--- src/rtl/i2s_tx_multilane_serializer.sv ---
// -----------------------------------------------------------------------------
// i2s_tx_multilane_serializer
// Multi-lane I2S / left-justified transmit serializer. NUM_LANES data lanes
// share one SCLK/LRCLK pair derived from aud_mclk by a runtime divider. Stereo
// frames arrive through a one-deep holding register and are reloaded into the
// per-lane shift registers at every frame boundary. A missing frame at a
// boundary transmits silence and sets a sticky interrupt.
//
// Ports:
//   aud_mclk, aud_mrst   master clock, synchronous active-low reset
//   enable, mode         start/stop; 0 = I2S (1-bit delay), 1 = left-justified
//   sclk_div             SCLK half-period = sclk_div+1 mclk cycles
//   s_data_l/r, s_valid  stereo frame source, lane k at [k*DATA_WIDTH +: DATA_WIDTH]
//   s_ready              holding register empty
//   irq_clr, irq         sticky underflow interrupt and its clear
//   busy                 FSM not idle
//   sclk_out, lrclk_out  bit clock and word select (0 = left)
//   sdata_out            serial data, bit k = lane k
//
// Handshake: a frame is transferred on any rising edge where s_valid && s_ready.
// s_ready is a pure function of registered state, so it never depends on
// s_valid within the same cycle; the source may hold s_valid and data until
// it sees the transfer.
// -----------------------------------------------------------------------------
module i2s_tx_multilane_serializer #(
  parameter int NUM_LANES  = 4,
  parameter int DATA_WIDTH = 24,
  parameter int SLOT_WIDTH = 32
) (
  input  logic                            aud_mclk,
  input  logic                            aud_mrst,
  input  logic                            enable,
  input  logic                            mode,
  input  logic [7:0]                      sclk_div,
  input  logic [NUM_LANES*DATA_WIDTH-1:0] s_data_l,
  input  logic [NUM_LANES*DATA_WIDTH-1:0] s_data_r,
  input  logic                            s_valid,
  output logic                            s_ready,
  input  logic                            irq_clr,
  output logic                            irq,
  output logic                            busy,
  output logic                            sclk_out,
  output logic                            lrclk_out,
  output logic [NUM_LANES-1:0]            sdata_out
);

  localparam int FRAME_BITS = 2 * SLOT_WIDTH;
  localparam int BCW        = $clog2(FRAME_BITS);
  localparam logic [BCW-1:0] LAST_BIT = BCW'(FRAME_BITS - 1);
  localparam logic [BCW-1:0] SLOT_BIT = BCW'(SLOT_WIDTH);

  localparam logic [1:0] ST_IDLE = 2'd0;
  localparam logic [1:0] ST_WAIT = 2'd1;
  localparam logic [1:0] ST_RUN  = 2'd2;

  logic [1:0]                      state;
  logic [7:0]                      div_q;
  logic [7:0]                      div_cnt;
  logic                            mode_q;
  logic                            sclk_q;
  logic                            stop_q;
  logic                            irq_q;
  logic                            hold_valid;
  logic [BCW-1:0]                  bit_cnt;
  logic [NUM_LANES*DATA_WIDTH-1:0] hold_l;
  logic [NUM_LANES*DATA_WIDTH-1:0] hold_r;
  logic [FRAME_BITS-1:0]           shift_q   [NUM_LANES];
  logic [FRAME_BITS-1:0]           frame_img [NUM_LANES];
  logic [NUM_LANES-1:0]            dly_q;

  logic sclk_tick, fall_edge, frame_end, stop_now, run_start, load_hold, underflow;

  assign sclk_tick = (state == ST_RUN) && (div_cnt == div_q);
  assign fall_edge = sclk_tick && sclk_q;
  assign frame_end = fall_edge && (bit_cnt == LAST_BIT);
  // A stop request seen anywhere in the frame takes effect only at its end.
  assign stop_now  = frame_end && (stop_q || !enable);
  assign run_start = (state == ST_WAIT) && enable && hold_valid;
  assign load_hold = run_start || (frame_end && !stop_now && hold_valid);
  assign underflow = frame_end && !stop_now && !hold_valid;

  // Per-lane frame image: left MSB-first, zero pad, right MSB-first, zero pad.
  always_comb begin
    for (int k = 0; k < NUM_LANES; k++) begin
      frame_img[k] = '0;
      frame_img[k][FRAME_BITS-1 -: DATA_WIDTH] = hold_l[k*DATA_WIDTH +: DATA_WIDTH];
      frame_img[k][SLOT_WIDTH-1 -: DATA_WIDTH] = hold_r[k*DATA_WIDTH +: DATA_WIDTH];
    end
  end

  // Control FSM, clock divider and bit counter.
  always_ff @(posedge aud_mclk) begin
    if (!aud_mrst) begin
      state   <= ST_IDLE;
      div_q   <= '0;
      mode_q  <= 1'b0;
      div_cnt <= '0;
      sclk_q  <= 1'b0;
      bit_cnt <= '0;
      stop_q  <= 1'b0;
    end else begin
      case (state)
        ST_IDLE: begin
          if (enable) begin
            div_q  <= sclk_div;
            mode_q <= mode;
            state  <= ST_WAIT;
          end
        end
        ST_WAIT: begin
          if (!enable) begin
            state <= ST_IDLE;
          end else if (hold_valid) begin
            state   <= ST_RUN;
            div_cnt <= '0;
            sclk_q  <= 1'b0;
            bit_cnt <= '0;
            stop_q  <= 1'b0;
          end
        end
        ST_RUN: begin
          if (!enable) stop_q <= 1'b1;
          if (sclk_tick) begin
            div_cnt <= '0;
            sclk_q  <= !sclk_q;
          end else begin
            div_cnt <= div_cnt + 8'd1;
          end
          if (fall_edge) bit_cnt <= frame_end ? '0 : bit_cnt + BCW'(1);
          if (stop_now) begin
            state   <= ST_IDLE;
            sclk_q  <= 1'b0;
            div_cnt <= '0;
            bit_cnt <= '0;
            stop_q  <= 1'b0;
          end
        end
        default: state <= ST_IDLE;
      endcase
    end
  end

  // Holding register. A load and a new transfer never coincide because a load
  // requires hold_valid, which holds s_ready low.
  always_ff @(posedge aud_mclk) begin
    if (!aud_mrst) begin
      hold_valid <= 1'b0;
      hold_l     <= '0;
      hold_r     <= '0;
    end else if (s_valid && s_ready) begin
      hold_valid <= 1'b1;
      hold_l     <= s_data_l;
      hold_r     <= s_data_r;
    end else if (load_hold) begin
      hold_valid <= 1'b0;
    end
  end

  // Shift registers and the I2S one-SCLK delay flops. The delay flop samples
  // the outgoing MSB on every falling edge, including the frame-end edge, so
  // slot bit 0 carries the last bit of the previous slot.
  always_ff @(posedge aud_mclk) begin
    if (!aud_mrst) begin
      for (int k = 0; k < NUM_LANES; k++) shift_q[k] <= '0;
      dly_q <= '0;
    end else begin
      for (int k = 0; k < NUM_LANES; k++) begin
        if (fall_edge) dly_q[k] <= shift_q[k][FRAME_BITS-1];
        if (stop_now || underflow) begin
          shift_q[k] <= '0;
        end else if (load_hold) begin
          shift_q[k] <= frame_img[k];
        end else if (fall_edge) begin
          shift_q[k] <= {shift_q[k][FRAME_BITS-2:0], 1'b0};
        end
      end
      if (stop_now) dly_q <= '0;
    end
  end

  // Sticky underflow interrupt; a new underflow wins over a clear.
  always_ff @(posedge aud_mclk) begin
    if (!aud_mrst) begin
      irq_q <= 1'b0;
    end else if (underflow) begin
      irq_q <= 1'b1;
    end else if (irq_clr) begin
      irq_q <= 1'b0;
    end
  end

  assign s_ready   = !hold_valid;
  assign irq       = irq_q;
  assign busy      = (state != ST_IDLE);
  assign sclk_out  = (state == ST_RUN) && sclk_q;
  assign lrclk_out = (state == ST_RUN) && (bit_cnt >= SLOT_BIT);

  always_comb begin
    for (int k = 0; k < NUM_LANES; k++) begin
      sdata_out[k] = (state == ST_RUN) && (mode_q ? shift_q[k][FRAME_BITS-1] : dly_q[k]);
    end
  end

endmodule

--- config.mk ---
export PLATFORM = ihp-sg13g2
export DESIGN_NAME = i2s_tx_multilane_serializer
export DESIGN_NICKNAME = d
export VERILOG_FILES = /design/src/rtl/i2s_tx_multilane_serializer.sv
export SDC_FILE = /design/constraint.sdc
export NUM_CORES = 1
export LEC_CHECK = 0
export ABC_CLOCK_PERIOD_IN_PS = 1800
export CAP_MARGIN = 20
export CORE_AREA = 35 35 340 343
export CTS_CLUSTER_DIAMETER = 50
export DETAILED_ROUTE_END_ITERATION = 10
export DIE_AREA = 0 0 375 378
export DONT_BUFFER_PORTS = 1
export SYNTH_ARGS = -nofsm -noshare
export SYNTH_HDL_FRONTEND = slang
export SYNTH_SLANG_ARGS = --single-unit
--- constraint.sdc ---
create_clock -name aud_mclk -period 1.8 [get_ports aud_mclk]
set_input_delay 0.36 -clock aud_mclk [delete_from_list [all_inputs] [get_ports aud_mclk]]
set_output_delay 0.36 -clock aud_mclk [all_outputs]
set_load 0.02 [all_outputs]
==> impl_results.md, run 1 <==
- GRT Overall Usage: 6.18%
- Vias: 14600
- Core area: 92200 um^2
- Site Rows: 80
- Final setup viols: 0
- Synth area leaders: dfrbpq_1 61%, nand2_1 10%, a21oi_1 6.8%
- Sequential area share after synthesis: about three fifths
- Initial antenna violation count: 0
- Mapped cell area: 35900 um^2
- WL Metal2: approximately 38 mm
- Critical hold path startpoint: aud_mrst
- Top cell type's share of synthesized area: 61.2%
- Highest clock rate: 610 MHz
- Synthesized instance count: around 2000
- Well Taps: 0
- Die Ht: 378 um
- Fin. max-slew vios: 0
- First-pass GRT wire length: 105 mm
- Rel. slew slack: 86.5%
- DRC: 0
- Pins over their fanout limit: 1
- Final Util: 49.0%
- Tmin final: 1640 ps
- Initial core utilization: 39.0%
- Worst setup EP type: flip-flop
- Routed WL: 67.4 mm
- Post-synth top area cell: dfrbpq_1
- VDD IR-drop max: 19.6 mV
- Routed wl Metal4: 540 um
- Worst Path Required: 2030 ps
- H-tree depth: 4
- Worst Skew: between 20 and 25 ps
- Die X: 375 um
- Hold path cells: 2
- Routed wl Metal3: 29.1 mm
- Count of distinct cell types in the synthesized netlist: 31
- Status: finished, violations left
- Post-layout nets: 2863
- Worst-case reg-to-reg path depth: 9
- Syn-to-layout area delta: 25.8%
- Worst Setup Start Kind: flip-flop
- GPL Wtd Cong: 0.524
- Fraction of layout instances using a drive strength above 1: about 8%
- CTS tree: done
- Fin Setup TNS: 0 ps
- Violated checks: max-fanout violations
- Largest net degree at the start of global routing: 17
- DR iter-0 viols: 542
- Total CTS buffers: 95
- CP Max Fanout: 8
- Remaining Overflow, GRT: 0
- Worst reg2reg path startpoint: state[1]
- Clock Latency Late Sink: 340 ps
- Routed Antenna Nets: 0
- Hold Vio Cnt, Final: 0
- Vias in the first global route: 15700
- Vias per cell: between 5 and 6
- PortBufs: 0
- Filler Cells Inserted: 5208
- Power per Cell Area: approximately 620 nW/um^2
- Tcrit/Tclk final: about nine tenths
- Total Power: around 0.028 W
- Worst EP arrival: about 1900 ps
- CTS root buffer: buf_16
- Hpwl dp: about 53 mm
- Post-DR wirelength/cell: 24.8 um
- Synth warn: 1
- Multi-input gate area: 11600 um^2
- CTS clock-pin slew for the worst setup and hold paths: 20 ps
- Prevailing post-synth register cell: dfrbpq_1
- Worst r2r dst: shift_q[1][59]
- Most common cell in the netlist: nand2_1
- Maxcap violations: 0
- Register cell area after layout: 22000 um^2
- ANT cells: 0
- Yosys reg bits: 449
- Longest Clk Path Bufs: 3
- R2R Setup Slk: 160 ps
- Die area: around 140000 um^2
- Most instantiated cells after synthesis: 499 x nand2_1, 449 x dfrbpq_1, 270 x a21oi_1
- Min-delay worst type: input port to flip-flop
- Leak pwr: around 3200 nW
- CTS Sinks: between 400 and 500
- Crit Path Category: flip-flop to flip-flop
- Syn Area/Cell: 17.9 um^2
- Slew @ Worst Pin: 338 ps
- First-pass detailed-route iteration total: 4
- # IOs: 215
- Hold EP: sclk_q
registers in the layout, summed over array words and instances, names as in the netlist, 2 cells and up:
register	flops
bit_cnt	6
hold_l	96
shift_q	224
div_q	8
state	2
dly_q	4
hold_r	96
div_cnt	8
per-stage QoR:
stage / hold WS (ps) / worst slack, ps / instance area [um^2] / std cells
6_report: 116 / 160 / 45200 / 2714
5_1_grt: 0.189 / -1.13 / 45200 / 2714
3_5_place_dp: 276 / 140 / 39700 / 2553
4_1_cts: 44.8 / 120 / 45100 / 2707
3_3_place_gp: 271 / 169 / 39700 / 2552
2_1_floorplan: 261 / 295 / 39200 / 2456
cell usage in the layout (no fill, tap or decap), drive strengths merged, types with 18 or more instances in the layout:
cell,n
nor2,18
a21oi,270
dfrbpq,449
inv,123
nand2b,219
nand2,499
a22oi,175
a221oi,47
tiehi,449
buf,379
area by class of cell:
type	instances	area share, %
Inverter	88	1.06
Clock buffer	119	11.4
Clock inverter	35	0.542
Tie cell	449	7.21
Multi-Input combinational cell	1309	25.8
Timing Repair Buffer	265	5.38
Sequential cell	449	48.7
worst max path at each step:
stage | endpoint | startpoint | depth (start not counted) | slack, ps
global route | shift_q[2][39] | div_q[3] | 10 | -1
CTS | shift_q[1][59] | state[1] | 9 | 120
finish | shift_q[1][59] | state[1] | 9 | 160
floorplan | shift_q[3][39] | state[0] | 12 | 290
global placement | shift_q[3][30] | enable | 9 | 170
detailed placement | shift_q[3][39] | enable | 9 | 140
routing by layer:
layer	up-vias	part of all wire (%)	global-route usage [%]
Metal5	-	0.073	0
Metal4	2	0.80	0.0235
Metal3	107	43	9.86
Metal2	6457	56	15.4
Metal1	8065	-	-
logic make-up (layout without fill, tap and decap cells):
group           count (synthesis)  in the layout  share of synthesized area (%)
simple gates                  791            791                           17.6
compound gates                513            513                           14.6
flops                         449            449                           61.2
buf+inv                       249            507                           6.35
xor+xnor                        5              5                          0.202
other cells                     1            449                         0.0202
power breakdown:
part | switching (W) | internal [W] | total [W]
Sequential | 0.000141 | 0.0140 | 0.0141
Clock | 0.00369 | 0.00919 | 0.0129
Combinational | 0.000536 | 0.000361 | 0.000898
worst max-delay path, stage by stage (launching register included):
cell and delay (ps):
dfrbpq_1 200, nor2b_2 130, nand4_1 200, nor4_2 200
and4_1 220, buf_4 160, buf_2 110, buf_1 160
a22oi_1 100, nand2_1 60
timing repair:
item,CTS,global route
resized for setup,0,12
endpoints found under the setup margin,0,57
endpoints found under the hold margin,0,5
hold buffers,0,5
setup buffers,0,2
Note: power is estimated with default switching activity, not from simulation.
==> inputs of run 2 (changes only) <==
- CORE_AREA: 35 35 340 343 -> 35 35 377 380
- DIE_AREA: 0 0 375 378 -> 0 0 412 415
==> impl_results.md, run 2 (synthesis gave the netlist of run 1 again) <==
- Leak pwr: 4700 nW (+46%)
- Worst setup margin: 139 ps (-21.1 ps)
- Power per Cell Area: 606 nW/um^2 (-1.8%)
- Filler Cells Inserted: 7125 (+37%)
- CTS Sinks: 449 (unchanged)
- Placed instance count: 2570 (+0.67%)
- VDD IR-drop max: 13.6 mV (-30%)
- Die Ht: 415 um (+9.8%)
- CTS root buffer: buf_16
- Unrepaired setup endpoints after global routing: no
- First-pass GRT wire length: 105 mm (+0.72%)
- Critical hold path startpoint: aud_mrst
- Routed Antenna Nets: 0 (unchanged)
- Final Util: 39.1% (-9.9 points)
- Well Taps: 0 (unchanged)
- Worst EP arrival: 1870 ps (about the same)
- Most common cell after layout, fill and taps aside: nand2_1
- ANT cells: 0 (unchanged)
- Fin Setup TNS: 0 ps (unchanged)
- Initial core utilization: 30.9% (-8.1 points)
- Vias: 14500 (-0.84%)
- Worst Path Required: 2010 ps (-20 ps)
- Routed WL: 69.7 mm (+3.4%)
- Tcrit/Tclk final: 92.3% (+1.2 points)
- First-pass detailed-route iteration total: 5 (+1)
- Violated checks: max-fanout violations
- Worst reg2reg path startpoint: div_cnt[3]
- Post-place setup slack: -169 ps (-308 ps)
- Initial antenna violation count: 0 (unchanged)
- Net Sw Power: 0.00434 W (-0.55%)
- DR iter-0 viols: 535 (-1.3%)
- # IOs: 215 (unchanged)
- Worst Setup Start Kind: flip-flop
- Leading registers by flop count: shift_q x224, hold_l x96, hold_r x96
- Tmin final: 1660 ps (+21.1 ps)
- CTS tree: done
- Site Rows: 90 (+13%)
- Core area: 116000 um^2 (+26%)
- DRC: 0 (unchanged)
- Status: finished, violations left
- Most frequent cells in the layout: 499 x nand2_1, 449 x dfrbpq_1, 449 x tiehi
- Clock Latency Late Sink: 350 ps (about the same)
- Sw Ratio: 15.8% (+0.098 points)
- Rel. slew slack: 87.0% (+0.49 points)
- Maxcap violations: 0 (unchanged)
- Slew @ Worst Pin: 325 ps (-12.2 ps)
- Largest Register: shift_q
- Min-delay worst type: input port to flip-flop
- Worst Skew: 27.5 ps (+5.19 ps)
- Crit Path Category: flip-flop to flip-flop
- Largest net degree at the start of global routing: 17 (unchanged)
- Hpwl dp: 54.9 mm (+4.5%)
- Fin. max-slew vios: 0 (unchanged)
- GRT Overall Usage: 5.27% (-0.91 points)
- Fin cells: 2736 (+0.81%)
- Die area: 171000 um^2 (+21%)
- Worst-case reg-to-reg path depth: 10 (+1)
- Longest Clk Path Bufs: 3 (unchanged)
- Post-layout nets: 2891 (+0.98%)
- Remaining Overflow, GRT: 0 (unchanged)
- Int Power: 0.0232 W (-1.3%)
- Vias per cell: 5.30 (-1.6%)
- CTS clock-pin slew for the worst setup and hold paths: 20 ps (about the same)
- Hold path cells: 2 (unchanged)
- Hold Vio Cnt, Final: 0 (unchanged)
- Clock power share: 45.5% (-0.7 points)
- Number of flip-flops in the largest register: 224 (unchanged)
- Worst r2r dst: shift_q[3][48]
- Syn-to-layout area delta: 26.6%
- H-tree depth: 4 (unchanged)
- Combinational Power Share: 3.4% (+0.2 points)
- Worst setup EP type: flip-flop
- Final setup viols: 0 (unchanged)
- Highest clock rate: 602 MHz (-1.3%)
- Hold EP: sclk_q
- GPL Wtd Cong: 0.539 (+2.8%)
- R2R Setup Slk: 140 ps (-20 ps)
- Hold_ws: 117 ps (+1.31 ps)
- Die X: 412 um (+9.9%)
- Vias in the first global route: 15400 (-2.0%)
- Fraction of layout instances using a drive strength above 1: 8.30% (+0.26 points)
- Pins over their fanout limit: 1 (unchanged)
- Seq pwr share: 51.2% (+0.6 points)
- CP Max Fanout: 8 (unchanged)
- Post-DR wirelength/cell: 25.5 um (+2.6%)
- Total CTS buffers: 94 (-1.1%)
- PortBufs: 0 (unchanged)
==> run 2: cell count changes in the layout (fill, tap and decap cells not counted), moves of 2 or more <==
cell	delta
buf_1	+3
buf_8	+7
buf_2	+6
buf_16	-3
dlygate4sd3_1	+13
inv_2	-2
==> run 2: cell type report <==
| class | count | area [um^2] | share of cell area [%] |
|---|---|---|---|
| flip-flops and latches | 449 | 22000 | 48.4 |
| multi-input cells | 1309 | 11600 | 25.6 |
| clock buffers | 115 | 4960 | 10.9 |
| tie cells | 449 | 3260 | 7.17 |
| repair buffers | 294 | 2920 | 6.42 |
| inverters | 88 | 479 | 1.05 |
| clock inverters | 32 | 225 | 0.495 |
==> run 2: what timing repair did <==
action,CTS,global route
pin swaps,2,3
hold endpoints to repair,0,18
setup buffers,1,1
resized for setup,3,5
hold buffers,0,18
endpoints found under the setup margin,33,58
==> run 2: how the worst max path moves through the flow <==
stage / startpoint / to / slack (ps) / depth (start not counted)
floorplan: state[0] / shift_q[3][39] / 290 / 12
global placement: div_cnt[5] / shift_q[2][22] / 130 / 9
detailed placement: div_cnt[6] / shift_q[2][56] / -170 / 11
CTS: div_cnt[3] / shift_q[2][44] / 10 / 10
global route: div_cnt[3] / shift_q[3][48] / 1 / 10
finish: div_cnt[3] / shift_q[3][48] / 140 / 10
==> run 2: power groups by stage <==
stage	combinational (W)	clock, W	sequential (W)
after floorplan	0.000654	0	0.0141
after global placement	0.000876	0	0.0142
after detailed placement	0.000890	0	0.0142
after CTS	0.000896	0.0127	0.0141
after global routing	0.00106	0.0131	0.0141
final	0.000925	0.0125	0.0141
==> run 2: critical path, cell delays in order (launching register included) <==
cell,delay [ps]
dfrbpq_1,230
xnor2_1,140
nand4_1,170
nor4_2,180
and4_2,250
buf_8,110
buf_8,80
buf_2,120
buf_8,110
a221oi_1,70
a21oi_1,70
==> run 2: stage by stage <==
| stage | power, W | cell area [um^2] |
|---|---|---|
| after floorplan | 0.0148 | 39200 |
| after detailed placement | 0.0151 | 40000 |
| after global routing | 0.0283 | 45500 |
| after global placement | 0.0151 | 39900 |
| after CTS | 0.0277 | 45200 |
| final | 0.0275 | 45500 |
==> run 2: per-layer routing <==
layer | vias to the layer above | track usage, % | wire length [um] | share of wire, %
Metal4 | 0 | 0 | 460 | 0.66
Metal5 | - | 0 | 0 | 0
Metal3 | 88 | 9.17 | 33000 | 47
Metal2 | 6311 | 12.1 | 36200 | 52
Metal1 | 8109 | - | - | -
==> inputs of run 3 (changes only) <==
- ABC_CLOCK_PERIOD_IN_PS: 1800 -> 1500
- clock period: 1.8 -> 1.5 ns (I/O delays scaled with it)
==> impl_results.md, run 3 (synthesis gave the netlist of run 1 again) <==
- CTS clock-pin slew for the worst setup and hold paths: 20 ps (about the same)
- Syn-to-layout area delta: 39.2%
- Vias: 15300 (+5.4%)
- Worst Path Required: 1710 ps (-300 ps)
- Die area: 171000 um^2 (unchanged)
- Power per Cell Area: 666 nW/um^2 (+9.9%)
- Largest net degree at the start of global routing: 17 (unchanged)
- Placed instance count: 2613 (+1.7%)
- Post-place setup slack: -174 ps (-5.87 ps)
- Fraction of layout instances using a drive strength above 1: 13.1% (+4.8 points)
- Register cell area after layout: 22000 um^2 (about the same)
- Most common cell after layout, fill and taps aside: nand2_1
- Routed WL: 73.0 mm (+4.9%)
- Worst setup margin: -46.7 ps (-186 ps)
- Vias in the first global route: 16100 (+4.3%)
- Clock Latency Late Sink: 340 ps (about the same)
- Fin. max-slew vios: 0 (unchanged)
- Routed Antenna Nets: 0 (unchanged)
- Filler Cells Inserted: 6758 (-5.2%)
- GRT Overall Usage: 5.40% (+0.13 points)
- Tcrit/Tclk final: 103% (+11 points)
- Final setup viols: 24 (+24)
- Rel. slew slack: 86.4% (-0.62 points)
- Die Ht: 415 um (unchanged)
- DR iter-0 viols: 617 (+15%)
- Multi-input gate area: 11900 um^2 (+1.8%)
- Leak pwr: 4550 nW (-3.2%)
- Post-DR wirelength/cell: 25.1 um (-1.5%)
- Post-layout nets: 3061 (+5.9%)
- DRC: 0 (unchanged)
- Worst Setup Start Kind: flip-flop
- Crit Path Category: flip-flop to flip-flop
- Initial core utilization: 30.9% (unchanged)
- Largest Register: shift_q
- Unrepaired setup endpoints after global routing: yes
- Tmin final: 1550 ps (-114 ps)
- Site Rows: 90 (unchanged)
- Worst setup EP type: flip-flop
- H-tree depth: 4 (unchanged)
- CTS Sinks: 449 (unchanged)
- Initial antenna violation count: 1 (+1)
- First-pass GRT wire length: 108 mm (+2.7%)
- Pins over their fanout limit: 1 (unchanged)
- Critical Path Most Common Cell: buf_16
- GPL Wtd Cong: 0.538 (-0.28%)
- CTS root buffer: buf_16
- Total CTS buffers: 94 (unchanged)
- ANT cells: 0 (unchanged)
- VDD IR-drop max: 15.8 mV (+16%)
- Delay-heaviest family, CP: simple AND/OR/NAND/NOR gates
- Status: finished, violations left
- Leading registers by flop count: shift_q x224, hold_l x96, hold_r x96
- First-pass detailed-route iteration total: 4 (-1)
- Worst Skew: 14.0 ps (-13.5 ps)
- Hold Vio Cnt, Final: 0 (unchanged)
- Maxcap violations: 0 (unchanged)
- Number of flip-flops in the largest register: 224 (unchanged)
- Min-delay worst type: input port to flip-flop
- Critical path's largest stage delay: 200 ps (-50 ps)
- Longest Clk Path Bufs: 3 (unchanged)
- PortBufs: 0 (unchanged)
- Fin cells: 2913 (+6.5%)
- Critical-path top delay cell: and4_1
- Violated checks: max-fanout violations, negative setup slack
- CP Max Fanout: 8 (unchanged)
- CP Cell Sequence: xnor2_1 > nand3_1 > nor4_2 > and4_1 > buf_8 > buf_2 > buf_16 > buf_16 > buf_1 > a221oi_1 > a21oi_1
- Vias per cell: 5.25 (-0.99%)
- Slew @ Worst Pin: 341 ps (+15.5 ps)
- CTS tree: done
- Remaining Overflow, GRT: 0 (unchanged)
- Most frequent cells in the layout: 457 x nand2_1, 449 x tiehi, 445 x dfrbpq_1
- Core area: 116000 um^2 (unchanged)
- Highest clock rate: 647 MHz (+7.4%)
- # IOs: 215 (unchanged)
- Worst EP arrival: 1760 ps (-110 ps)
- Well Taps: 0 (unchanged)
- Hpwl dp: 55.2 mm (+0.45%)
- Buffer and inverter count on the worst path: 5 (+1)
- Die X: 412 um (unchanged)
[run 3: cell count changes in the layout (fill, tap and decap cells not counted), sizes merged]
| cell | previous run | this run |
|---|---|---|
| inv | 120 | 129 |
| buf | 391 | 457 |
| dlygate4sd3 | 18 | 120 |
[run 3: final timing paths]
kind | slack [ps] | to | startpoint | cells after the start
min reg2reg | 280 | shift_q[2][26] | hold_r[67] | 2
max reg2reg | -50 | shift_q[3][30] | div_q[4] | 11
min | 70 | state[1] | aud_mrst | 2
max | -50 | shift_q[3][30] | div_q[4] | 11
[run 3: routing by layer]
layer | global-route usage (%) | routed length (um) | vias up
Metal5 | 0 | 18 | -
Metal1 | - | - | 8475
Metal4 | 0 | 894 | 4
Metal2 | 12.6 | 38900 | 6664
Metal3 | 9.31 | 33300 | 150
[run 3: where the power goes]
part           internal [W]  switching [W]
Combinational      0.000705       0.000700
Clock                0.0105        0.00442
Sequential           0.0167       0.000175
[run 3: area by class of cell]
class                   instances  area share (%)
flip-flops and latches        449            44.0
multi-input cells            1309            23.7
repair buffers                464            14.5
clock buffers                 113            9.77
tie cells                     449            6.52
inverters                      88           0.958
clock inverters                41           0.599
[run 3: what timing repair did]
item | 4_1_cts | 5_1_grt
setup buffers | 12 | 16
pin swaps | 26 | 103
hold buffers | 74 | 46
hold endpoints to repair | 74 | 45
gates resized for setup | 45 | 125
setup endpoints to repair | 94 | 244
[run 3: stage by stage]
step | hold WS, ps | instance area, um^2 | TNS, ps | utilization (%) | power (W)
global route | 0.692 | 50000 | -16590 | 43.0 | 0.0342
floorplan | 261 | 39200 | 0 | - | 0.0177
finish | 67.4 | 50000 | -319 | 43.0 | 0.0333
detailed placement | 272 | 41200 | -5140 | 35.5 | 0.0182
global placement | 268 | 41200 | -95.8 | 35.4 | 0.0182
CTS | 0.0765 | 48100 | -109 | 41.3 | 0.0334
